The PDK used here is IHP SG13G2 with a modified .lib file: the timing, capacitance and power values were changed, while the .lef, .gds and wire RC files are unchanged. All results below are for the modified .lib, and differ from what the original PDK gives.

==> config.mk <==
export PLATFORM = ihp-sg13g2
export DESIGN_NAME = pip_hazard_ctrl_flat
export DESIGN_NICKNAME = d
export VERILOG_FILES = /design/src/rtl/pip_pkg.sv /design/src/rtl/pip_hazard_ctrl_if.sv /design/src/rtl/pip_fwd_unit.sv /design/src/rtl/pip_hazard_ctrl.sv /design/src/flat_wrapper.sv
export SDC_FILE = /design/constraint.sdc
export NUM_CORES = 1
export LEC_CHECK = 0
export BUFFER_PORTS_ARGS = -buffer_cell sg13g2_buf_4
export CORE_MARGIN = 20
export CORE_UTILIZATION = 60
export CTS_BUF_LIST = sg13g2_buf_8
export CTS_CLUSTER_DIAMETER = 120
export DETAILED_ROUTE_END_ITERATION = 7
export GPL_TIMING_DRIVEN = 0
export LIB_FILES = /design/modified/sg13g2_stdcell_typ_1p20V_25C.lib
export PLACE_DENSITY = 0.89
export SLEW_MARGIN = 5
export SYNTH_ARGS = -nofsm -noshare
export SYNTH_HDL_FRONTEND = slang
export SYNTH_SLANG_ARGS = --single-unit
export TNS_END_PERCENT = 20
==> constraint.sdc <==
create_clock -name clk -period 2.75 [get_ports clk]
set_clock_uncertainty 0.1 [all_clocks]
set_input_delay 0.1375 -clock clk [delete_from_list [all_inputs] [get_ports clk]]
set_output_delay 0.1375 -clock clk [all_outputs]
set_load 0.01 [all_outputs]
==> src/rtl/pip_pkg.sv <==
// pip_pkg: shared encodings for the pipeline hazard controller
package pip_pkg;
  typedef enum logic [1:0] {FWD_RF = 2'b00, FWD_WB = 2'b01, FWD_MEM = 2'b10} fwd_e;
  typedef enum logic {RUN = 1'b0, WAIT = 1'b1} state_e;
endpackage

==> src/rtl/pip_hazard_ctrl_if.sv <==
// pip_hazard_ctrl_if: pipeline-to-hazard-controller signal bundle
interface pip_hazard_ctrl_if #(parameter int CNT_W = 32);
  logic [4:0] id_rs1, id_rs2, ex_rs1, ex_rs2, ex_rd, mem_rd, wb_rd;
  logic ex_rdEn, ex_memRd, mem_rdEn, wb_rdEn, branch_taken, mem_req, dmem_ready;
  logic pc_en, if_id_en, id_ex_en, ex_mem_en, mem_wb_en;
  logic if_id_flush, id_ex_flush, mem_wb_flush;
  logic [1:0] fwd_a, fwd_b;
  logic timeout_err;
  logic [CNT_W-1:0] stall_cnt, flush_cnt;
  modport master (
    output id_rs1, id_rs2, ex_rs1, ex_rs2, ex_rd, ex_rdEn, ex_memRd, mem_rd, mem_rdEn,
           wb_rd, wb_rdEn, branch_taken, mem_req, dmem_ready,
    input  pc_en, if_id_en, id_ex_en, ex_mem_en, mem_wb_en, if_id_flush, id_ex_flush,
           mem_wb_flush, fwd_a, fwd_b, timeout_err, stall_cnt, flush_cnt
  );
  modport slave (
    input  id_rs1, id_rs2, ex_rs1, ex_rs2, ex_rd, ex_rdEn, ex_memRd, mem_rd, mem_rdEn,
           wb_rd, wb_rdEn, branch_taken, mem_req, dmem_ready,
    output pc_en, if_id_en, id_ex_en, ex_mem_en, mem_wb_en, if_id_flush, id_ex_flush,
           mem_wb_flush, fwd_a, fwd_b, timeout_err, stall_cnt, flush_cnt
  );
endinterface

==> src/rtl/pip_fwd_unit.sv <==
// pip_fwd_unit: EX operand forwarding selects, MEM over WB, forced to RF when killed
module pip_fwd_unit
  import pip_pkg::*;
(
  input  logic       kill,
  input  logic [4:0] ex_rs1,
  input  logic [4:0] ex_rs2,
  input  logic [4:0] mem_rd,
  input  logic       mem_rdEn,
  input  logic [4:0] wb_rd,
  input  logic       wb_rdEn,
  output logic [1:0] fwd_a,
  output logic [1:0] fwd_b
);
  function automatic logic [1:0] sel(input logic [4:0] rs, input logic [4:0] mrd, input logic men,
                                     input logic [4:0] wrd, input logic wen);
    return (men && mrd != 5'd0 && mrd == rs) ? FWD_MEM :
           (wen && wrd != 5'd0 && wrd == rs) ? FWD_WB : FWD_RF;
  endfunction
  always_comb begin
    fwd_a = kill ? FWD_RF : sel(ex_rs1, mem_rd, mem_rdEn, wb_rd, wb_rdEn);
    fwd_b = kill ? FWD_RF : sel(ex_rs2, mem_rd, mem_rdEn, wb_rd, wb_rdEn);
  end
endmodule

==> src/rtl/pip_hazard_ctrl.sv <==
// pip_hazard_ctrl: pipeline enables/flushes, forwarding, dmem-wait FSM and perf counters
module pip_hazard_ctrl
  import pip_pkg::*;
#(
  parameter int MEM_TIMEOUT = 16,
  parameter int CNT_W       = 32
) (
  input logic            clk,
  input logic            rst,
  pip_hazard_ctrl_if.slave h
);
  localparam int WW = $clog2(MEM_TIMEOUT + 1);
  localparam logic [WW-1:0] TMAX = WW'(MEM_TIMEOUT);
  state_e           state;
  logic [WW-1:0]    wait_cnt;
  logic             timeout_q;
  logic [CNT_W-1:0] stall_q, flush_q;
  logic             memwait, loaduse, go, pc_en, br_flush;
  assign memwait  = h.mem_req && !h.dmem_ready;
  assign loaduse  = h.ex_memRd && h.ex_rdEn && h.ex_rd != 5'd0 &&
                    (h.ex_rd == h.id_rs1 || h.ex_rd == h.id_rs2);
  // go: not frozen and either a taken branch squashes ID or there is no load-use bubble
  assign go       = !memwait && (h.branch_taken || !loaduse);
  assign br_flush = !rst && !memwait && h.branch_taken;
  assign pc_en    = !rst && go;
  assign h.pc_en        = pc_en;
  assign h.if_id_en     = rst || go;
  assign h.id_ex_en     = rst || !memwait;
  assign h.ex_mem_en    = rst || !memwait;
  assign h.mem_wb_en    = rst || !memwait;
  assign h.if_id_flush  = rst || (!memwait && h.branch_taken);
  assign h.id_ex_flush  = rst || (!memwait && (h.branch_taken || loaduse));
  assign h.mem_wb_flush = rst || memwait;
  assign h.timeout_err  = timeout_q;
  assign h.stall_cnt    = stall_q;
  assign h.flush_cnt    = flush_q;
  pip_fwd_unit u_fwd (
    .kill    (rst),
    .ex_rs1  (h.ex_rs1),
    .ex_rs2  (h.ex_rs2),
    .mem_rd  (h.mem_rd),
    .mem_rdEn(h.mem_rdEn),
    .wb_rd   (h.wb_rd),
    .wb_rdEn (h.wb_rdEn),
    .fwd_a   (h.fwd_a),
    .fwd_b   (h.fwd_b)
  );
  always_ff @(posedge clk) begin
    if (rst) begin
      state     <= RUN;
      wait_cnt  <= '0;
      timeout_q <= 1'b0;
      stall_q   <= '0;
      flush_q   <= '0;
    end else begin
      stall_q <= stall_q + CNT_W'(!pc_en);
      flush_q <= flush_q + CNT_W'(br_flush);
      if (state == RUN) begin
        state    <= memwait ? WAIT : RUN;
        wait_cnt <= memwait ? WW'(1) : '0;
      end else if (memwait) begin
        wait_cnt <= (wait_cnt == TMAX) ? wait_cnt : wait_cnt + WW'(1);
        if (wait_cnt == TMAX) timeout_q <= 1'b1;
      end else begin
        state    <= RUN;
        wait_cnt <= '0;
      end
    end
  end
endmodule
==> src/flat_wrapper.sv <==
// flat-port wrapper written by rule: the top's interface ports become plain ports
module pip_hazard_ctrl_flat import pip_pkg::*;
#(
  parameter int MEM_TIMEOUT = 16,
  parameter int CNT_W       = 32
)
  (clk, rst, h_id_rs1, h_id_rs2, h_ex_rs1, h_ex_rs2, h_ex_rd, h_ex_rdEn, h_ex_memRd, h_mem_rd, h_mem_rdEn, h_wb_rd, h_wb_rdEn, h_branch_taken, h_mem_req, h_dmem_ready, h_pc_en, h_if_id_en, h_id_ex_en, h_ex_mem_en, h_mem_wb_en, h_if_id_flush, h_id_ex_flush, h_mem_wb_flush, h_fwd_a, h_fwd_b, h_timeout_err, h_stall_cnt, h_flush_cnt);
  pip_hazard_ctrl_if #(.CNT_W(CNT_W)) h_i ();
  input logic clk;
  input logic rst;
  input wire logic [$bits(h_i.id_rs1)-1:0] h_id_rs1;
  input wire logic [$bits(h_i.id_rs2)-1:0] h_id_rs2;
  input wire logic [$bits(h_i.ex_rs1)-1:0] h_ex_rs1;
  input wire logic [$bits(h_i.ex_rs2)-1:0] h_ex_rs2;
  input wire logic [$bits(h_i.ex_rd)-1:0] h_ex_rd;
  input wire logic [$bits(h_i.ex_rdEn)-1:0] h_ex_rdEn;
  input wire logic [$bits(h_i.ex_memRd)-1:0] h_ex_memRd;
  input wire logic [$bits(h_i.mem_rd)-1:0] h_mem_rd;
  input wire logic [$bits(h_i.mem_rdEn)-1:0] h_mem_rdEn;
  input wire logic [$bits(h_i.wb_rd)-1:0] h_wb_rd;
  input wire logic [$bits(h_i.wb_rdEn)-1:0] h_wb_rdEn;
  input wire logic [$bits(h_i.branch_taken)-1:0] h_branch_taken;
  input wire logic [$bits(h_i.mem_req)-1:0] h_mem_req;
  input wire logic [$bits(h_i.dmem_ready)-1:0] h_dmem_ready;
  output wire logic [$bits(h_i.pc_en)-1:0] h_pc_en;
  output wire logic [$bits(h_i.if_id_en)-1:0] h_if_id_en;
  output wire logic [$bits(h_i.id_ex_en)-1:0] h_id_ex_en;
  output wire logic [$bits(h_i.ex_mem_en)-1:0] h_ex_mem_en;
  output wire logic [$bits(h_i.mem_wb_en)-1:0] h_mem_wb_en;
  output wire logic [$bits(h_i.if_id_flush)-1:0] h_if_id_flush;
  output wire logic [$bits(h_i.id_ex_flush)-1:0] h_id_ex_flush;
  output wire logic [$bits(h_i.mem_wb_flush)-1:0] h_mem_wb_flush;
  output wire logic [$bits(h_i.fwd_a)-1:0] h_fwd_a;
  output wire logic [$bits(h_i.fwd_b)-1:0] h_fwd_b;
  output wire logic [$bits(h_i.timeout_err)-1:0] h_timeout_err;
  output wire logic [$bits(h_i.stall_cnt)-1:0] h_stall_cnt;
  output wire logic [$bits(h_i.flush_cnt)-1:0] h_flush_cnt;
  assign h_i.id_rs1 = h_id_rs1;
  assign h_i.id_rs2 = h_id_rs2;
  assign h_i.ex_rs1 = h_ex_rs1;
  assign h_i.ex_rs2 = h_ex_rs2;
  assign h_i.ex_rd = h_ex_rd;
  assign h_i.ex_rdEn = h_ex_rdEn;
  assign h_i.ex_memRd = h_ex_memRd;
  assign h_i.mem_rd = h_mem_rd;
  assign h_i.mem_rdEn = h_mem_rdEn;
  assign h_i.wb_rd = h_wb_rd;
  assign h_i.wb_rdEn = h_wb_rdEn;
  assign h_i.branch_taken = h_branch_taken;
  assign h_i.mem_req = h_mem_req;
  assign h_i.dmem_ready = h_dmem_ready;
  assign h_pc_en = h_i.pc_en;
  assign h_if_id_en = h_i.if_id_en;
  assign h_id_ex_en = h_i.id_ex_en;
  assign h_ex_mem_en = h_i.ex_mem_en;
  assign h_mem_wb_en = h_i.mem_wb_en;
  assign h_if_id_flush = h_i.if_id_flush;
  assign h_id_ex_flush = h_i.id_ex_flush;
  assign h_mem_wb_flush = h_i.mem_wb_flush;
  assign h_fwd_a = h_i.fwd_a;
  assign h_fwd_b = h_i.fwd_b;
  assign h_timeout_err = h_i.timeout_err;
  assign h_stall_cnt = h_i.stall_cnt;
  assign h_flush_cnt = h_i.flush_cnt;
  pip_hazard_ctrl #(.MEM_TIMEOUT(MEM_TIMEOUT), .CNT_W(CNT_W)) u_core (.clk(clk), .rst(rst), .h(h_i));
endmodule
==> ihp-sg13g2_excerpts/config.mk <==
# From ihp-sg13g2/config.mk (excerpt)
# The design's config.mk overrides what is set with ?=.
export DONT_USE_CELLS += \
sg13g2_lgcp_1 \
sg13g2_sighold \
sg13g2_slgcp_1 \
sg13g2_dfrbp_2
export MIN_ROUTING_LAYER    ?= Metal2
export MAX_ROUTING_LAYER    ?= Metal5
==> ihp-sg13g2_excerpts/tech.lef <==
# From ihp-sg13g2/lef/sg13g2_tech.lef (excerpt)
LAYER Metal1
  TYPE ROUTING ;
  DIRECTION HORIZONTAL ;
  PITCH 0.42 ;
  WIDTH 0.16 ;
END Metal1
LAYER Metal2
  TYPE ROUTING ;
  DIRECTION VERTICAL ;
  PITCH 0.48 ;
  WIDTH 0.20 ;
END Metal2
LAYER Metal3
  TYPE ROUTING ;
  DIRECTION HORIZONTAL ;
  PITCH 0.42 ;
  WIDTH 0.20 ;
END Metal3
LAYER Metal4
  TYPE ROUTING ;
  DIRECTION VERTICAL ;
  PITCH 0.48 ;
  WIDTH 0.20 ;
END Metal4
LAYER Metal5
  TYPE ROUTING ;
  DIRECTION HORIZONTAL ;
  PITCH 0.42 ;
  WIDTH 0.20 ;
END Metal5
# From ihp-sg13g2/lef/sg13g2_stdcell.lef (excerpt)
SITE CoreSite
  CLASS CORE ;
  SIZE 0.48 BY 3.78 ;
END CoreSite
==> ihp-sg13g2_excerpts/setRC.tcl <==
# From ihp-sg13g2/setRC.tcl (excerpt)
# Resistance in kohm and capacitance in pF, per um of wire. Final timing uses extracted values instead.
set_layer_rc -layer Metal2 -resistance 2.53519E-03 -capacitance 1.69121E-04
set_layer_rc -layer Metal3 -resistance 1.54329E-03 -capacitance 1.82832E-04
set_layer_rc -layer Metal4 -resistance 6.31424E-04 -capacitance 1.66454E-04
set_layer_rc -layer Metal5 -resistance 6.84051E-04 -capacitance 8.57431E-05
set_wire_rc -signal -resistance 2.07259E-03 -capacitance 1.73072E-04
set_wire_rc -clock -resistance 2.48603E-03 -capacitance 1.44812E-04
==> ihp-sg13g2_excerpts/modified/cells.lib <==
/* modified .lib (not the original values) */
/* An excerpt, not the whole library; the values are the modified ones that the flow read. Cells:
   for some kinds of gate, the type with the most instances after synthesis of the first run. Some
   cells of the worst setup path after synthesis of the first run are included. Some of that path's
   arcs have their delay table, with only the index points near the path's slews and loads. Of an
   arc's conditions, only those that set its delay on the path are kept. Further tables are
   examples, with their first few index points only. Other cells, attributes and tables are omitted.
   */
/* /design/modified/sg13g2_stdcell_typ_1p20V_25C.lib (modified) */
library (sg13g2_stdcell_typ_1p20V_25C) {
  delay_model : table_lookup;
  capacitive_load_unit (1,pf);
  leakage_power_unit : "1pW";
  time_unit : "1ns";
  voltage_unit : "1V";
  nom_voltage : 1.2;
  power_lut_template (POWER_7x7ds1) {
    variable_1 : input_transition_time;
    variable_2 : total_output_net_capacitance;
  }
  lu_table_template (TIMING_DELAY_7x7ds1) {
    variable_1 : input_net_transition;
    variable_2 : total_output_net_capacitance;
  }
  power_lut_template (passive_POWER_7x1ds1) {
    variable_1 : input_transition_time;
  }
  cell (sg13g2_a21o_1) {
    area : 12.7008;
    pin (X) {
      direction : "output";
      function : "((A1*A2)+B1)";
      timing () {
        related_pin : "A2";
        timing_sense : positive_unate;
        timing_type : combinational;
        when : "!B1";
        cell_rise (TIMING_DELAY_7x7ds1) {
          index_1 ("0.0186, 0.0966");
          index_2 ("0.001, 0.0234");
          values ( \
            "0.0685996, 0.125775", \
            "0.0955079, 0.153027" \
          );
        }
      }
    }
    pin (A1) {
      direction : "input";
      capacitance : 0.00375026;
    }
    pin (A2) {
      direction : "input";
      capacitance : 0.00387413;
    }
    pin (B1) {
      direction : "input";
      capacitance : 0.00363165;
    }
  }
  cell (sg13g2_a21oi_1) {
    area : 9.072;
    cell_leakage_power : 59.528;
    pin (Y) {
      direction : "output";
      function : "!((A1*A2)+B1)";
    }
    pin (A1) {
      direction : "input";
      capacitance : 0.00415921;
    }
    pin (A2) {
      direction : "input";
      capacitance : 0.0042083;
    }
    pin (B1) {
      direction : "input";
      capacitance : 0.00397204;
    }
  }
  cell (sg13g2_and2_1) {
    area : 9.072;
    cell_leakage_power : 70.1811;
    pin (X) {
      direction : "output";
      function : "(A*B)";
    }
    pin (A) {
      direction : "input";
      capacitance : 0.00330533;
    }
    pin (B) {
      direction : "input";
      capacitance : 0.00329696;
    }
  }
  cell (sg13g2_and4_1) {
    area : 14.5152;
    pin (X) {
      direction : "output";
      function : "(A*B*C*D)";
      timing () {
        related_pin : "B";
        timing_sense : positive_unate;
        timing_type : combinational;
        cell_rise (TIMING_DELAY_7x7ds1) {
          index_1 ("0.0186, 0.0966");
          index_2 ("0.001, 0.0234, 0.039");
          values ( \
            "0.0969631, 0.160206, 0.19438", \
            "0.119355, 0.182814, 0.217347" \
          );
        }
      }
    }
    pin (A) {
      direction : "input";
      capacitance : 0.0030807;
    }
    pin (B) {
      direction : "input";
      capacitance : 0.00324453;
    }
    pin (C) {
      direction : "input";
      capacitance : 0.00323855;
    }
    pin (D) {
      direction : "input";
      capacitance : 0.00324889;
    }
  }
  cell (sg13g2_buf_1) {
    area : 7.2576;
    cell_leakage_power : 60.6744;
    pin (X) {
      direction : "output";
      function : "A";
    }
    pin (A) {
      direction : "input";
      capacitance : 0.00248973;
    }
  }
  cell (sg13g2_buf_2) {
    area : 9.072;
    pin (X) {
      direction : "output";
      function : "A";
      timing () {
        related_pin : "A";
        timing_sense : positive_unate;
        timing_type : combinational;
        cell_rise (TIMING_DELAY_7x7ds1) {
          index_1 ("0.0186, 0.0966, 0.174");
          index_2 ("0.001, 0.0468");
          values ( \
            "0.0414905, 0.0933895", \
            "0.0691962, 0.121895", \
            "0.0871224, 0.140917" \
          );
        }
      }
    }
    pin (A) {
      direction : "input";
      capacitance : 0.00288119;
    }
  }
  cell (sg13g2_dfrbpq_1) {
    area : 48.9888;
    cell_leakage_power : 275.679;
    pin (Q) {
      direction : "output";
      function : "IQ";
      timing () {
        related_pin : "CLK";
        timing_sense : non_unate;
        timing_type : rising_edge;
        cell_rise (TIMING_DELAY_7x7ds1) {
          index_1 ("0.0186, 0.0966, 0.174");
          index_2 ("0.001, 0.0234, 0.039");
          values ( \
            "0.104729, 0.148443, 0.177464", \
            "0.129902, 0.174, 0.2031", \
            "0.1471, 0.191118, 0.22021" \
          );
        }
      }
    }
    pin (CLK) {
      direction : "input";
      capacitance : 0.00329592;
      internal_power () {
        rise_power (passive_POWER_7x1ds1) {
          index_1 ("0.0186, 0.0966, 0.174");
          values ( \
            "0.0141399, 0.0136454, 0.0136792" \
          );
        }
      }
    }
    pin (D) {
      direction : "input";
      capacitance : 0.00168935;
    }
    pin (RESET_B) {
      direction : "input";
      capacitance : 0.00605313;
    }
    ff (IQ,IQN) {
      clear : "RESET_B'";
      clocked_on : "CLK";
      next_state : "D";
    }
  }
  cell (sg13g2_inv_1) {
    area : 5.4432;
    cell_leakage_power : 51.0326;
    pin (Y) {
      direction : "output";
      function : "!(A)";
      timing () {
        related_pin : "A";
        timing_sense : negative_unate;
        timing_type : combinational;
        cell_rise (TIMING_DELAY_7x7ds1) {
          index_1 ("0.0186, 0.0966, 0.174");
          index_2 ("0.001, 0.0234");
          values ( \
            "0.0113106, 0.0466933", \
            "0.0219084, 0.0700585", \
            "0.0272026, 0.0885665" \
          );
        }
      }
    }
    pin (A) {
      direction : "input";
      capacitance : 0.00306817;
    }
  }
  cell (sg13g2_mux2_1) {
    area : 18.144;
    cell_leakage_power : 105.926;
    pin (X) {
      direction : "output";
      function : "(!S*A0)+(S*A1)";
      timing () {
        related_pin : "A0";
        timing_sense : positive_unate;
        timing_type : combinational;
        cell_rise (TIMING_DELAY_7x7ds1) {
          index_1 ("0.0186, 0.0966");
          index_2 ("0.001, 0.0234");
          values ( \
            "0.0590995, 0.111927", \
            "0.0856657, 0.138743" \
          );
        }
      }
    }
    pin (A0) {
      direction : "input";
      capacitance : 0.00305861;
    }
    pin (A1) {
      direction : "input";
      capacitance : 0.00317307;
    }
    pin (S) {
      direction : "input";
      capacitance : 0.00555534;
    }
  }
  cell (sg13g2_nand3_1) {
    area : 9.072;
    cell_leakage_power : 59.2857;
    pin (Y) {
      direction : "output";
      function : "!(A*B*C)";
      timing () {
        related_pin : "B";
        timing_sense : negative_unate;
        timing_type : combinational;
        cell_fall (TIMING_DELAY_7x7ds1) {
          index_1 ("0.0186, 0.0966, 0.174");
          index_2 ("0.001, 0.0234");
          values ( \
            "0.0282568, 0.0999808", \
            "0.0420295, 0.118224", \
            "0.0511116, 0.134944" \
          );
        }
      }
    }
    pin (A) {
      direction : "input";
      capacitance : 0.00296616;
    }
    pin (B) {
      direction : "input";
      capacitance : 0.00309977;
    }
    pin (C) {
      direction : "input";
      capacitance : 0.00306855;
    }
  }
  cell (sg13g2_nor2_1) {
    area : 7.2576;
    cell_leakage_power : 67.9973;
    pin (Y) {
      direction : "output";
      function : "!(A+B)";
      internal_power () {
        related_pin : "B";
        rise_power (POWER_7x7ds1) {
          index_1 ("0.0186, 0.0966, 0.174");
          index_2 ("0.001, 0.0234");
          values ( \
            "0.00270526, 0.00321125", \
            "0.00260423, 0.00290449", \
            "0.00279085, 0.0028777" \
          );
        }
      }
    }
    pin (A) {
      direction : "input";
      capacitance : 0.00343597;
    }
    pin (B) {
      direction : "input";
      capacitance : 0.00329854;
    }
  }
  cell (sg13g2_nor4_2) {
    area : 21.7728;
    pin (Y) {
      direction : "output";
      function : "!(A+B+C+D)";
      timing () {
        related_pin : "A";
        timing_sense : negative_unate;
        timing_type : combinational;
        cell_rise (TIMING_DELAY_7x7ds1) {
          index_1 ("0.0186, 0.0966");
          index_2 ("0.001, 0.0468, 0.078");
          values ( \
            "0.0689465, 0.239391, 0.353706", \
            "0.0847292, 0.255514, 0.37024" \
          );
        }
      }
    }
    pin (A) {
      direction : "input";
      capacitance : 0.00650753;
    }
    pin (B) {
      direction : "input";
      capacitance : 0.00646039;
    }
    pin (C) {
      direction : "input";
      capacitance : 0.00640943;
    }
    pin (D) {
      direction : "input";
      capacitance : 0.00625339;
    }
  }
  cell (sg13g2_o21ai_1) {
    area : 9.072;
    cell_leakage_power : 116.509;
    pin (Y) {
      direction : "output";
      function : "!((A1+A2)*B1)";
      timing () {
        related_pin : "A1";
        timing_sense : negative_unate;
        timing_type : combinational;
        cell_rise (TIMING_DELAY_7x7ds1) {
          index_1 ("0.0186, 0.0966");
          index_2 ("0.001, 0.0234");
          values ( \
            "0.0668415, 0.223627", \
            "0.0953483, 0.256032" \
          );
        }
      }
    }
    pin (A1) {
      direction : "input";
      capacitance : 0.00472017;
    }
    pin (A2) {
      direction : "input";
      capacitance : 0.00467684;
    }
    pin (B1) {
      direction : "input";
      capacitance : 0.00449348;
    }
  }
  cell (sg13g2_or4_1) {
    area : 14.5152;
    cell_leakage_power : 106.734;
    pin (X) {
      direction : "output";
      function : "(A+B+C+D)";
      timing () {
        related_pin : "A";
        timing_sense : positive_unate;
        timing_type : combinational;
        cell_rise (TIMING_DELAY_7x7ds1) {
          index_1 ("0.0186, 0.0966");
          index_2 ("0.001, 0.0234, 0.039");
          values ( \
            "0.0601195, 0.1221, 0.161425", \
            "0.0984607, 0.160305, 0.199643" \
          );
        }
      }
    }
    pin (A) {
      direction : "input";
      capacitance : 0.00245846;
    }
    pin (B) {
      direction : "input";
      capacitance : 0.00237229;
    }
    pin (C) {
      direction : "input";
      capacitance : 0.00234117;
    }
    pin (D) {
      direction : "input";
      capacitance : 0.00226318;
    }
  }
  cell (sg13g2_tiehi) {
    area : 7.2576;
    cell_leakage_power : 44.7109;
    pin (L_HI) {
      direction : "output";
      function : "1";
    }
  }
  cell (sg13g2_xor2_1) {
    area : 14.5152;
    cell_leakage_power : 160.791;
    pin (X) {
      direction : "output";
      function : "(A^B)";
      timing () {
        related_pin : "A";
        timing_sense : non_unate;
        timing_type : combinational;
        cell_rise (TIMING_DELAY_7x7ds1) {
          index_1 ("0.0186, 0.0966, 0.174");
          index_2 ("0.001, 0.0234");
          values ( \
            "0.0375848, 0.122027", \
            "0.0558973, 0.143211", \
            "0.067104, 0.161043" \
          );
        }
      }
      internal_power () {
        related_pin : "B";
        rise_power (POWER_7x7ds1) {
          index_1 ("0.0186, 0.0966, 0.174");
          index_2 ("0.001, 0.0234, 0.039");
          values ( \
            "0.00682783, 0.00642551, 0.00621752", \
            "0.00615823, 0.00610489, 0.00597051", \
            "0.00600868, 0.00602903, 0.0059304" \
          );
        }
      }
    }
    pin (A) {
      direction : "input";
      capacitance : 0.00758376;
    }
    pin (B) {
      direction : "input";
      capacitance : 0.00677901;
    }
  }
}
# results with the modified .lib
======== Yosys cells after proc, flatten, opt, wreduce, memory -nomap -nowiden ========
Index checks and enable logic that the tools add are counted.
word-level totals
  register bits after elaboration ......... 71
  bits in latches ......................... 0
  bits in writable memories ............... 0
  bits in read-only memories .............. 0
  input port bits ......................... 44
  output and inout bits ................... 77
  word-level logic and storage cells ...... 60
  memories ................................ 0
operators by class
  add/subtract/negate cells ............... 3
  multiply operators ...................... 0
  div/mod/pow operators ................... 0
  $lt $le $gt $ge ......................... 0
  equal/unequal tests ..................... 8
  shift-type cells ........................ 0
  multiplexer cells ....................... 11
  bitwise operators ....................... 0
  reductions and logical operators ........ 33
operators with widths
  operator                                                        count
  32-bit by 1-bit adder with 32-bit output                        2
  5-bit == test                                                   6
  1-bit logical AND                                               16
  5-bit two-way mux                                               3
  5-bit nonzero test                                              3
  1-bit logical OR                                                8
  2-bit two-way mux                                               4
  5-bit by 1-bit adder with 5-bit output (second input constant)  1
  5-bit == test (second input constant)                           1
  1-bit zero test                                                 5
  1-bit two-way mux                                               4
  3-bit inequality test (second input constant)                   1
  3-bit AND reduction                                             1

======== Depth between registers and ports, before layout ========
Gate-level depths: netlist of the first run.
  word-level depth ........................ 9
  depth in mapped cells ................... 9
  mapped depth without buffers ............ 7

======== Cells and area by module ========
Synthesis of the first run repeated with hierarchy kept, for this count alone.
unflattened totals
  cell total of the unflattened synthesis .. 472
  area, all modules ....................... 7564.2 um^2
by module, submodules not included
  module           instances  cells an instance  area an instance (um^2)  sequential area each (um^2)
  pip_hazard_ctrl  1          435                7105.2                   3478.2
  pip_fwd_unit     1          37                 459.0                    0.0

======== Least setup slack after synthesis of the first run ========
No wires, ideal clock.
  kind .................................... register to register
  start ................................... reg u_core.stall_q[5], in the netlist u_core.h.stall_cnt[5]
  end ..................................... reg u_core.stall_q[31], in the netlist u_core.h.stall_cnt[31]
  arrival ................................. 0.812 ns
  path slack .............................. 1.755 ns
  cell stages (with the launch flop) ...... 9
  buffers on the path ..................... 2
  cells stage by stage .................... dfrbpq_1 > and4_1 > and4_1 > buf_2 > nand3_1 > buf_4 > nor4_2 > a21o_1 > a21oi_1
on the way
  longest elaborated chain between the ends .. 1
RTL lines
  item                                      RTL line               text
  from (decl)                               pip_hazard_ctrl.sv:17  logic [CNT_W-1:0] stall_q, flush_q;
  from (signal assigned)                    pip_hazard_ctrl.sv:56  stall_q <= stall_q + CNT_W'(!pc_en);
  32-bit by 1-bit adder with 32-bit output  pip_hazard_ctrl.sv:56
No other way between the ends.
A chain may end at the register's enable or synchronous reset.

======== Worst setup path after layout of the first run ========
  start ................................... reg u_core.stall_q[1], in the netlist u_core.h.stall_cnt[1]
  end ..................................... reg u_core.stall_q[10], in the netlist u_core.h.stall_cnt[10]
The elaborated chain is that of the path after synthesis.

======== Use of the excerpt's cells after synthesis of the first run ========
cells by type
  cell type         count  area of all instances (um^2)
  dfrbpq_1          71     3478.2
  nor2_1            59     428.2
  xor2_1            46     667.7
  nand3_1           43     390.1
  inv_1             29     157.9
  a21oi_1           24     217.7
  a21o_1            19     241.3
  buf_1             17     123.4
  mux2_1            11     199.6
  and2_1            11     99.8
  buf_2             9      81.6
  nor4_2            6      130.6
  and4_1            6      87.1
  or4_1             5      72.6
  o21ai_1           5      45.4
  tiehi             1      7.3
  other types (13)  107    1146.7
  total             469    7575.1

======== Worst setup path after synthesis of the first run, arc by arc ========
No wires, ideal clock.
launch
  kind .................................... register to register
  launch clock arrival .................... 0.0000 ns
arcs
  cell type  timing arc  edges       slew at the input (ns)  fanout  output load (pF)  arc delay (ns)  arrival at the output (ns)
  dfrbpq_1   CLK->Q      rise->rise  0.0000                  5       0.0226            0.1409          0.1409
  and4_1     B->X        rise->rise  0.0672                  4       0.0138            0.1471          0.2880
  and4_1     C->X        rise->rise  0.0610                  1       0.0029            0.1203          0.4082
  buf_2      A->X        rise->rise  0.0296                  6       0.0200            0.0669          0.4752
  nand3_1    B->Y        rise->fall  0.0386                  1       0.0039            0.0412          0.5164
  buf_4      A->X        fall->fall  0.0336                  7       0.0333            0.0682          0.5846
  nor4_2     A->Y        fall->rise  0.0298                  2       0.0071            0.0940          0.6786
  a21o_1     A2->X       rise->rise  0.0774                  1       0.0041            0.0969          0.7755
  a21oi_1    A1->Y       rise->fall  0.0270                  1       0.0017            0.0370          0.8124
at the end point
  arrival ................................. 0.8124 ns
  required time ........................... 2.5677 ns
  path slack .............................. 1.7553 ns

# results with the modified .lib
==> impl_metrics.toml, run 1 <==
[synthesis]
yosys-top-cells-area = "dfrbpq_1 46%, xor2_1 8.8%, nor2_1 5.7%, nand3_1 5.1%, xnor2_1 3.4%"
yosysWarnings = 1
avgSynthCellArea_sq_um = 16.2
synthSimpleGateAreaFrac_pct = 27.1
synth_xor_area_share_pct = 12.3
synthTopCellsByCount = "71 x dfrbpq_1, 59 x nor2_1, 46 x xor2_1, 43 x nand3_1, 29 x inv_1"
synthMuxAreaShare_pct = 2.63
seq_area_frac_synth_pct = 45.9
yosys.area.top_type_share_pct = 45.9
ys.flop_type = "dfrbpq_1"
synth_comb_area_leader = "simple AND/OR/NAND/NOR gates"
synth_most_common_cell = "dfrbpq_1"
syn_area_sq_um = 7580
syn_inst = 469
ys_seq_elements = 71
ys_types = 29
synth_compound_area_share_pct = 6.80
synth_top_cell_by_area = "dfrbpq_1"

[timing]
hold_violations = 0
fmax_ghz = 0.740
min_period_over_period_pct = 49.2
rsz0062_at_grt = "no"
min_period_ns = 1.35
setup_viol = 0
drv_slew = 0
slew-limit-headroom_pct = 87.7
totalNegativeSetupSlack_ns = 0
drv_fanout = 1
tightest_slew_ns = 0.308

[setup_path]
reg2regPathDepth = 10
critPathRequiredTime_ns = 2.73
reg2reg_from = "u_core.h.stall_cnt[1]$_SDFF_PP0_"
cp_max_fo = 8
critical_path_arrival_ns = 1.34
crit_buf_inv = 4
slowest_stage = "dfrbpq_1"
end_kind = "register"
cp_slowest_stage_delay_ns = 0.15
path_cells = "and3_1 > and2_1 > nand3_1 > o21ai_1 > buf_2 > buf_1 > buf_4 > buf_1 > nand3_1 > mux2_1"
worstSetupPathType = "register to register"
rr_endpoint = "u_core.h.stall_cnt[10]$_SDFF_PP0_"
rrSetupSlack_ns = 1.40
crit_family = "buffers and inverters"
worst_setup_path_start_kind = "register"

[hold_path]
worstHoldPathType = "input port to register"
min_to = "u_core.h.flush_cnt[1]$_SDFF_PP0_"
min_from = "h_branch_taken"
hold_depth = 4

[floorplanning]
core_area_sq_um = 12300
design.die.area_sq_um = 23200
initial_core_util_pct = 61.8
tap_cells = 0
num_io_pins = 121
rows = 29
die_width_um = 152
die_h_um = 152

[route]
ant_nets = 0
vias_per_cell = 5.58
wl_per_cell_um = 23.7
drt_iter0_markers = 255
routed_wl_mm = 16.6
drc_errors = 0
routed-via-count = 3915
dr.pass1.iters = 4

[clocking]
clock_latency_ns = 0.16
cts_buffer_depth = 2
cts_tree = "built"
cts_sinks = 71
cts_setup_buffers = 0
cts.clk_slew.worst_paths_ns = 0.02
ctsResizeCount = 0
clockRootBuffer = "buf_8"
cts.htree.levels = 4
ctsHoldBuffers = 0
numCtsBuffers = 17

[grt]
grtUsageTotal_pct = 9.79
grt_pass1_wl_mm = 25.9
antenna_found_initial = 0
gr-total-overflow = 0
grt_pass1_vias = 3888
grt_max_degree = 17

[placement]
gp_congestion = 0.571
dpl.hpwl_mm = 13.4
portBuffers = 119
dpl-instance-area_sq_um = 9930

[pwr]
p_leak_nw = 132
power_density_nw_per_um2 = 275
peakVddDrop_uv = 2810

[final_layout]
finalInstanceArea_sq_um = 10400
syn_to_final_growth_pct = 37.1
seqCellArea_sq_um = 3480
drive_above_1_share_pct = 22.3
num_antenna_cells = 0
n_fill_cell = 433
nets = 738
final_core_util_pct = 84.7
multi_input_area_sq_um = 3700

[run_status]
outcome = "finished, violations left"
violations = "fanout limit"

[job]
max_cap_violations = 0
-- layer usage --
layer,GRT usage [%],wire length (um),up-vias
Metal5,0,16,-
Metal4,0.197,757,2
Metal3,13.5,6600,115
Metal2,27.1,9250,1767
Metal1,-,-,2031
-- area by class of cell --
| cell class | count | share of cell area, % |
|---|---|---|
| Buffer | 28 | 2.25 |
| Sequential cell | 71 | 33.5 |
| Timing Repair Buffer | 136 | 17.8 |
| Tie cell | 71 | 4.96 |
| Clock inverter | 9 | 0.472 |
| Clock buffer | 17 | 3.86 |
| Multi-Input combinational cell | 340 | 35.6 |
| Inverter | 29 | 1.52 |
-- worst max-delay path by stage --
stage / from / endpoint / slack (ns) / cells after the start
after floorplan: u_core.h.stall_cnt[5]$_SDFF_PP0_ / u_core.h.stall_cnt[31]$_SDFF_PP0_ / 1.76 / 8
final: u_core.h.stall_cnt[1]$_SDFF_PP0_ / u_core.h.stall_cnt[10]$_SDFF_PP0_ / 1.40 / 10
after global placement: h_ex_rd[4] / u_core.h.stall_cnt[23]$_SDFF_PP0_ / 1.62 / 9
after detailed placement: h_ex_rd[0] / u_core.h.stall_cnt[10]$_SDFF_PP0_ / 1.36 / 11
after CTS: u_core.h.stall_cnt[1]$_SDFF_PP0_ / u_core.h.stall_cnt[10]$_SDFF_PP0_ / 1.40 / 10
after global routing: u_core.h.stall_cnt[1]$_SDFF_PP0_ / u_core.h.stall_cnt[10]$_SDFF_PP0_ / 1.33 / 10
-- power by group --
| part | switching, W | internal [W] |
|---|---|---|
| sequential | 0.00000439 | 0.00180 |
| combinational | 0.0000758 | 0.0000812 |
| clock | 0.000316 | 0.000573 |
-- worst min-delay path, stage by stage --
cell and delay (ns):
buf_4 0.05, nand3_1 0.02, xor2_1 0.05, nor2_1 0.02
-- flip-flops by register name (all words and copies together), names as in the netlist --
register / flops
u_core.h.flush_cnt: 32
u_core.h.stall_cnt: 32
u_core.h.timeout_err: 1
u_core.state: 1
u_core.wait_cnt: 5
-- cell usage in the layout (no fill, tap or decap), types with 9 or more instances in the layout --
cell and instances:
buf_1 34, nand3_1 43, dfrbpq_1 71, nor2_1 59, nor2b_1 17, mux2_1 11, tiehi 71, buf_2 9
buf_4 121, xnor2_1 18, nand4_1 19, nand2_1 18, a21o_1 19, a21oi_1 24, buf_8 17, xor2_1 46
nor3_1 10, and2_1 11, inv_1 38
-- per-stage QoR --
stage / power (W) / hold WS [ns] / setup WS, ns / std cells
after global placement: 0.00196 / 0.0887 / 1.62 / 658
after floorplan: 0.00189 / 0.0908 / 1.76 / 539
after detailed placement: 0.00197 / 0.0963 / 1.36 / 675
after CTS: 0.00286 / 0.0372 / 1.40 / 701
final: 0.00285 / 0.0400 / 1.40 / 701
after global routing: 0.00291 / 0.0432 / 1.33 / 701
-- cell families (layout without fill, tap and decap cells) --
group | Yosys count | in the layout
AOI/OAI and AO/OA | 49 | 49
xor gates and xnor gates | 64 | 64
buffers and inverters | 57 | 219
DFF | 71 | 71
muxes | 11 | 11
other | 1 | 71
and+or+nand+nor | 216 | 216
Power figures use the tool's default switching activity.
==> run 2, diff against run 1 <==
Settings changed: CORE_UTILIZATION 60 to 50, PLACE_DENSITY 0.89 to 0.79.
Clock period 2.75 ns to 1.1 ns, I/O delays scaled along.
# results with the modified .lib
==> impl_metrics.toml, run 2 (synthesized netlist as in run 1, its figures left out) <==
[final_layout]
final_common_cell = "buf_4"
final_cell_mix = "121 x buf_4, 71 x tiehi, 61 x dfrbpq_1"
drive_above_1_share_pct = 25.2
syn_to_final_growth_pct = 43.3
final_core_util_pct = 75.4
nets = 767
finalInstanceArea_sq_um = 10900
num_antenna_cells = 0

[route]
routed-via-count = 3911
drt_iter0_markers = 187
vias_per_cell = 5.36
wl_per_cell_um = 23.7
ant_nets = 0
drc_errors = 0
routed_wl_mm = 17.3
dr.pass1.iters = 6

[setup_path]
worstSetupPathType = "register to register"
rr_endpoint = "u_core.h.stall_cnt[12]$_SDFF_PP0_"
reg2regPathDepth = 10
critical_path_arrival_ns = 1.04
cp-startpoint = "u_core.h.stall_cnt[1]$_SDFF_PP0_"
reg2reg_from = "u_core.h.stall_cnt[1]$_SDFF_PP0_"
critPathRequiredTime_ns = 1.08
cp_max_fo = 8
rrSetupSlack_ns = 0.04
end_kind = "register"
worst_setup_path_start_kind = "register"

[timing]
min_period_ns = 1.06
tightest_slew_ns = 0.337
setup_viol = 0
totalNegativeSetupSlack_ns = 0
drv_fanout = 1
slew-limit-headroom_pct = 86.5
hold_violations = 0
drv_slew = 0
rsz0062_at_grt = "yes"
min_period_over_period_pct = 96.1
fmax_ghz = 0.946

[hold_path]
hold_depth = 4
min_to = "u_core.state$_SDFF_PP0_"
min_from = "h_dmem_ready"
worstHoldPathType = "input port to register"

[run_status]
outcome = "finished, violations left"
violations = "fanout limit"

[clocking]
cts_sinks = 71
numCtsBuffers = 17
cts.clk_slew.worst_paths_ns = 0.02
clockRootBuffer = "buf_8"
cts.htree.levels = 4
cts_buffer_depth = 2
cts_tree = "built"
clock_latency_ns = 0.16

[grt]
grt_pass1_vias = 3976
gr-total-overflow = 0
grt_max_degree = 17
antenna_found_initial = 0
grtUsageTotal_pct = 8.83
grt_pass1_wl_mm = 26.5

[placement]
dpl.hpwl_mm = 13.8
dpl-instance-area_sq_um = 9930
gp_congestion = 0.582
portBuffers = 119

[pwr]
peakVddDrop_uv = 13600
p_leak_nw = 215
power_density_nw_per_um2 = 660

[floorplanning]
initial_core_util_pct = 52.6
core_area_sq_um = 14400
die_h_um = 163
num_io_pins = 121
design.die.area_sq_um = 26600
tap_cells = 0
rows = 31
die_width_um = 163

[job]
max_cap_violations = 0
run 2: layout make-up:
type,instances,area [sq um]
Clock inverter,9,49.0
Inverter,29,158
Clock buffer,17,401
Sequential cell,71,3500
Buffer,28,303
Timing Repair Buffer,165,2200
Multi-Input combinational cell,340,3730
Fill cell,595,3540
Tie cell,71,515
run 2: how the worst max path moves through the flow:
stage	cells past startpoint	to	slack, ns
final	10	u_core.h.stall_cnt[12]$_SDFF_PP0_	0.04
after CTS	10	u_core.h.stall_cnt[23]$_SDFF_PP0_	0.006
after detailed placement	10	u_core.h.stall_cnt[12]$_SDFF_PP0_	-0.24
after global routing	10	u_core.h.stall_cnt[12]$_SDFF_PP0_	-0.02
after global placement	8	u_core.h.stall_cnt[15]$_SDFF_PP0_	0.008
after floorplan	8	u_core.h.stall_cnt[31]$_SDFF_PP0_	0.11
run 2: repair_timing:
action,CTS,global route
hold endpoints to repair,5,0
setup endpoints to repair,38,34
cloned,0,0
gates resized for setup,23,24
setup buffers,3,21
hold buffers,5,0
pin swaps,4,11
run 2: metrics by stage:
step	cells	hold slack (ns)	setup slack, ns	total power [W]
2_1_floorplan	539	0.0543	0.105	0.00472
3_3_place_gp	658	0.0882	0.00804	0.00491
3_5_place_dp	675	0.0968	-0.240	0.00493
4_1_cts	709	0.00379	0.00603	0.00718
5_1_grt	730	0.0367	-0.0248	0.00733
6_report	730	0.0443	0.0425	0.00716
run 2: worst max-delay path: stages (launching register included):
cell	delay [ns]
dfrbpq_2	0.13
and3_1	0.10
and2_1	0.08
nand3_1	0.04
o21ai_1	0.10
buf_2	0.09
buf_8	0.06
buf_8	0.05
buf_8	0.06
nand3_1	0.05
mux2_1	0.11
run 2: metal layers:
metal   up-vias  global-route usage, %  wire length (um)
Metal1     2094                      -                 -
Metal2     1723                   23.7              9920
Metal3       92                   12.9              6900
Metal4        2                 0.0345               487
Metal5        -                      0                 1
run 2: power breakdown:
group,switching [W],internal [W],total (W)
Combinational,0.000195,0.000217,0.000412
Sequential,0.00000843,0.00451,0.00452
Clock,0.000797,0.00143,0.00223
Total,0.00100,0.00616,0.00716
==> run 3, diff against run 2 <==
Settings changed: CORE_ASPECT_RATIO set to 0.75.
# results with the modified .lib
==> impl_metrics.toml, run 3 (synthesized netlist as in run 1, its figures left out) <==
[setup_path]
path_cells = "and4_1 > and4_1 > buf_8 > nand3_1 > buf_8 > nor3_1 > a21o_1 > a21oi_1"
critical_path_arrival_ns = 1.04
cp-startpoint = "u_core.h.stall_cnt[5]$_SDFF_PP0_"
crit_end = "u_core.h.stall_cnt[27]$_SDFF_PP0_"
reg2regPathDepth = 8
reg2reg_from = "u_core.h.stall_cnt[5]$_SDFF_PP0_"
worstSetupPathType = "register to register"
critPathRequiredTime_ns = 1.08
slowest_stage = "dfrbpq_2"
cp.depth = 8
rrSetupSlack_ns = 0.04
end_kind = "register"
cp_max_fo = 7
crit_family = "simple AND/OR/NAND/NOR gates"
crit_buf_inv = 2
rr_endpoint = "u_core.h.stall_cnt[27]$_SDFF_PP0_"
cp_slowest_stage_delay_ns = 0.14
worst_setup_path_start_kind = "register"

[route]
dr.pass1.iters = 4
wl_per_cell_um = 24.5
vias_per_cell = 5.41
drc_errors = 0
drt_iter0_markers = 174
routed_wl_mm = 18.0
ant_nets = 0
routed-via-count = 3961

[hold_path]
worstHoldPathType = "input port to register"

[floorplanning]
tap_cells = 0
die_h_um = 147
design.die.area_sq_um = 26700
rows = 27
core_area_sq_um = 14500
initial_core_util_pct = 52.4
die_width_um = 182
num_io_pins = 121

[timing]
fmax_ghz = 0.944
setup_viol = 0
min_period_ns = 1.06
slew-limit-headroom_pct = 88.4
hold_violations = 0
whs_ns = 0.0473
drv_fanout = 1
min_period_over_period_pct = 96.3
tightest_slew_ns = 0.291
rsz0062_at_grt = "yes"
drv_slew = 0
setup_ws_ns = 0.0405

[grt]
antenna_found_initial = 0
grtUsageTotal_pct = 8.91
grt_pass1_vias = 4151
gr-total-overflow = 0
grt_max_degree = 17
grt_pass1_wl_mm = 27.3

[placement]
pre_cts_ws_ns = -0.259
portBuffers = 119
dp_cells = 675
dpl.hpwl_mm = 13.9
gp_congestion = 0.614

[clocking]
clock_latency_ns = 0.16
cts.clk_slew.worst_paths_ns = 0.02
cts_buffer_depth = 2
numCtsBuffers = 17
cts_tree = "built"
cts.htree.levels = 4
cts_sinks = 71
clockRootBuffer = "buf_8"

[final_layout]
drive_above_1_share_pct = 25.5
final_cell_mix = "124 x buf_4, 71 x tiehi, 61 x dfrbpq_1"
final_common_cell = "buf_4"
fin_cells = 732
num_antenna_cells = 0
syn_to_final_growth_pct = 44.7
nets = 769

[job]
max_cap_violations = 0

[pwr]
total_power_w = 0.00720
power_density_nw_per_um2 = 657
p_leak_nw = 205
peakVddDrop_uv = 11400

[run_status]
outcome = "finished, violations left"
violations = "fanout limit"
[run 3: changes by cell type in the layout (fill, tap and decap cells not counted), sizes merged]
cell / change
dlygate4sd3: +1
buf: +1
[run 3: layer usage]
layer	up-vias	wire length, um	global-route usage (%)
Metal1	2098	-	-
Metal2	1805	8950	19.9
Metal3	58	8770	16.1
Metal4	0	232	0
Metal5	-	0	0
[run 3: worst min-delay path by stage]
stage	startpoint	to	slack (ns)	cells after the start
5_1_grt	h_dmem_ready	u_core.state$_SDFF_PP0_	0.05	4
2_1_floorplan	h_branch_taken	u_core.h.flush_cnt[0]$_SDFF_PP0_	0.05	3
3_3_place_gp	u_core.h.timeout_err$_SDFFE_PP0P_	u_core.h.timeout_err$_SDFFE_PP0P_	0.09	2
3_5_place_dp	u_core.h.timeout_err$_SDFFE_PP0P_	u_core.h.timeout_err$_SDFFE_PP0P_	0.1	2
4_1_cts	h_branch_taken	u_core.h.flush_cnt[7]$_SDFF_PP0_	0.02	6
6_report	h_dmem_ready	u_core.state$_SDFF_PP0_	0.05	4
[run 3: report_power, final]
part / total [W] / switching (W) / internal [W]
registers: 0.00452 / 0.00000808 / 0.00451
clock network: 0.00227 / 0.000833 / 0.00143
logic: 0.000414 / 0.000198 / 0.000216
total: 0.00720 / 0.00104 / 0.00616
[run 3: worst register-to-register path: stages (launching register included)]
cell and delay (ns):
dfrbpq_2 0.14, and4_1 0.14, and4_1 0.14, buf_8 0.06, nand3_1 0.07, buf_8 0.08
nor3_1 0.10, a21o_1 0.11, a21oi_1 0.04
[run 3: area by class of cell]
class	count	area, sq um
Multi-Input combinational cell	340	3750
Buffer	28	330
Inverter	29	158
Sequential cell	71	3500
Clock buffer	17	401
Clock inverter	9	49.0
Fill cell	642	3490
Tie cell	71	515
Timing Repair Buffer	167	2260
[run 3: metrics by stage]
step                      instance area [sq um]  util [%]  TNS (ns)
after floorplan                            8080         -         0
after global placement                     9810      67.9  -0.00531
after detailed placement                   9930      68.7     -5.65
after CTS                                 10600      73.3   -0.0154
after global routing                      11000      75.8   -0.0581
final                                     11000      75.8         0
[run 3: what timing repair did]
item | in CTS | in global routing
hold buffers | 6 | 0
resized for setup | 19 | 35
setup buffers | 6 | 19
endpoints found under the hold margin | 5 | 0
setup endpoints to repair | 37 | 41
pin swaps | 3 | 14
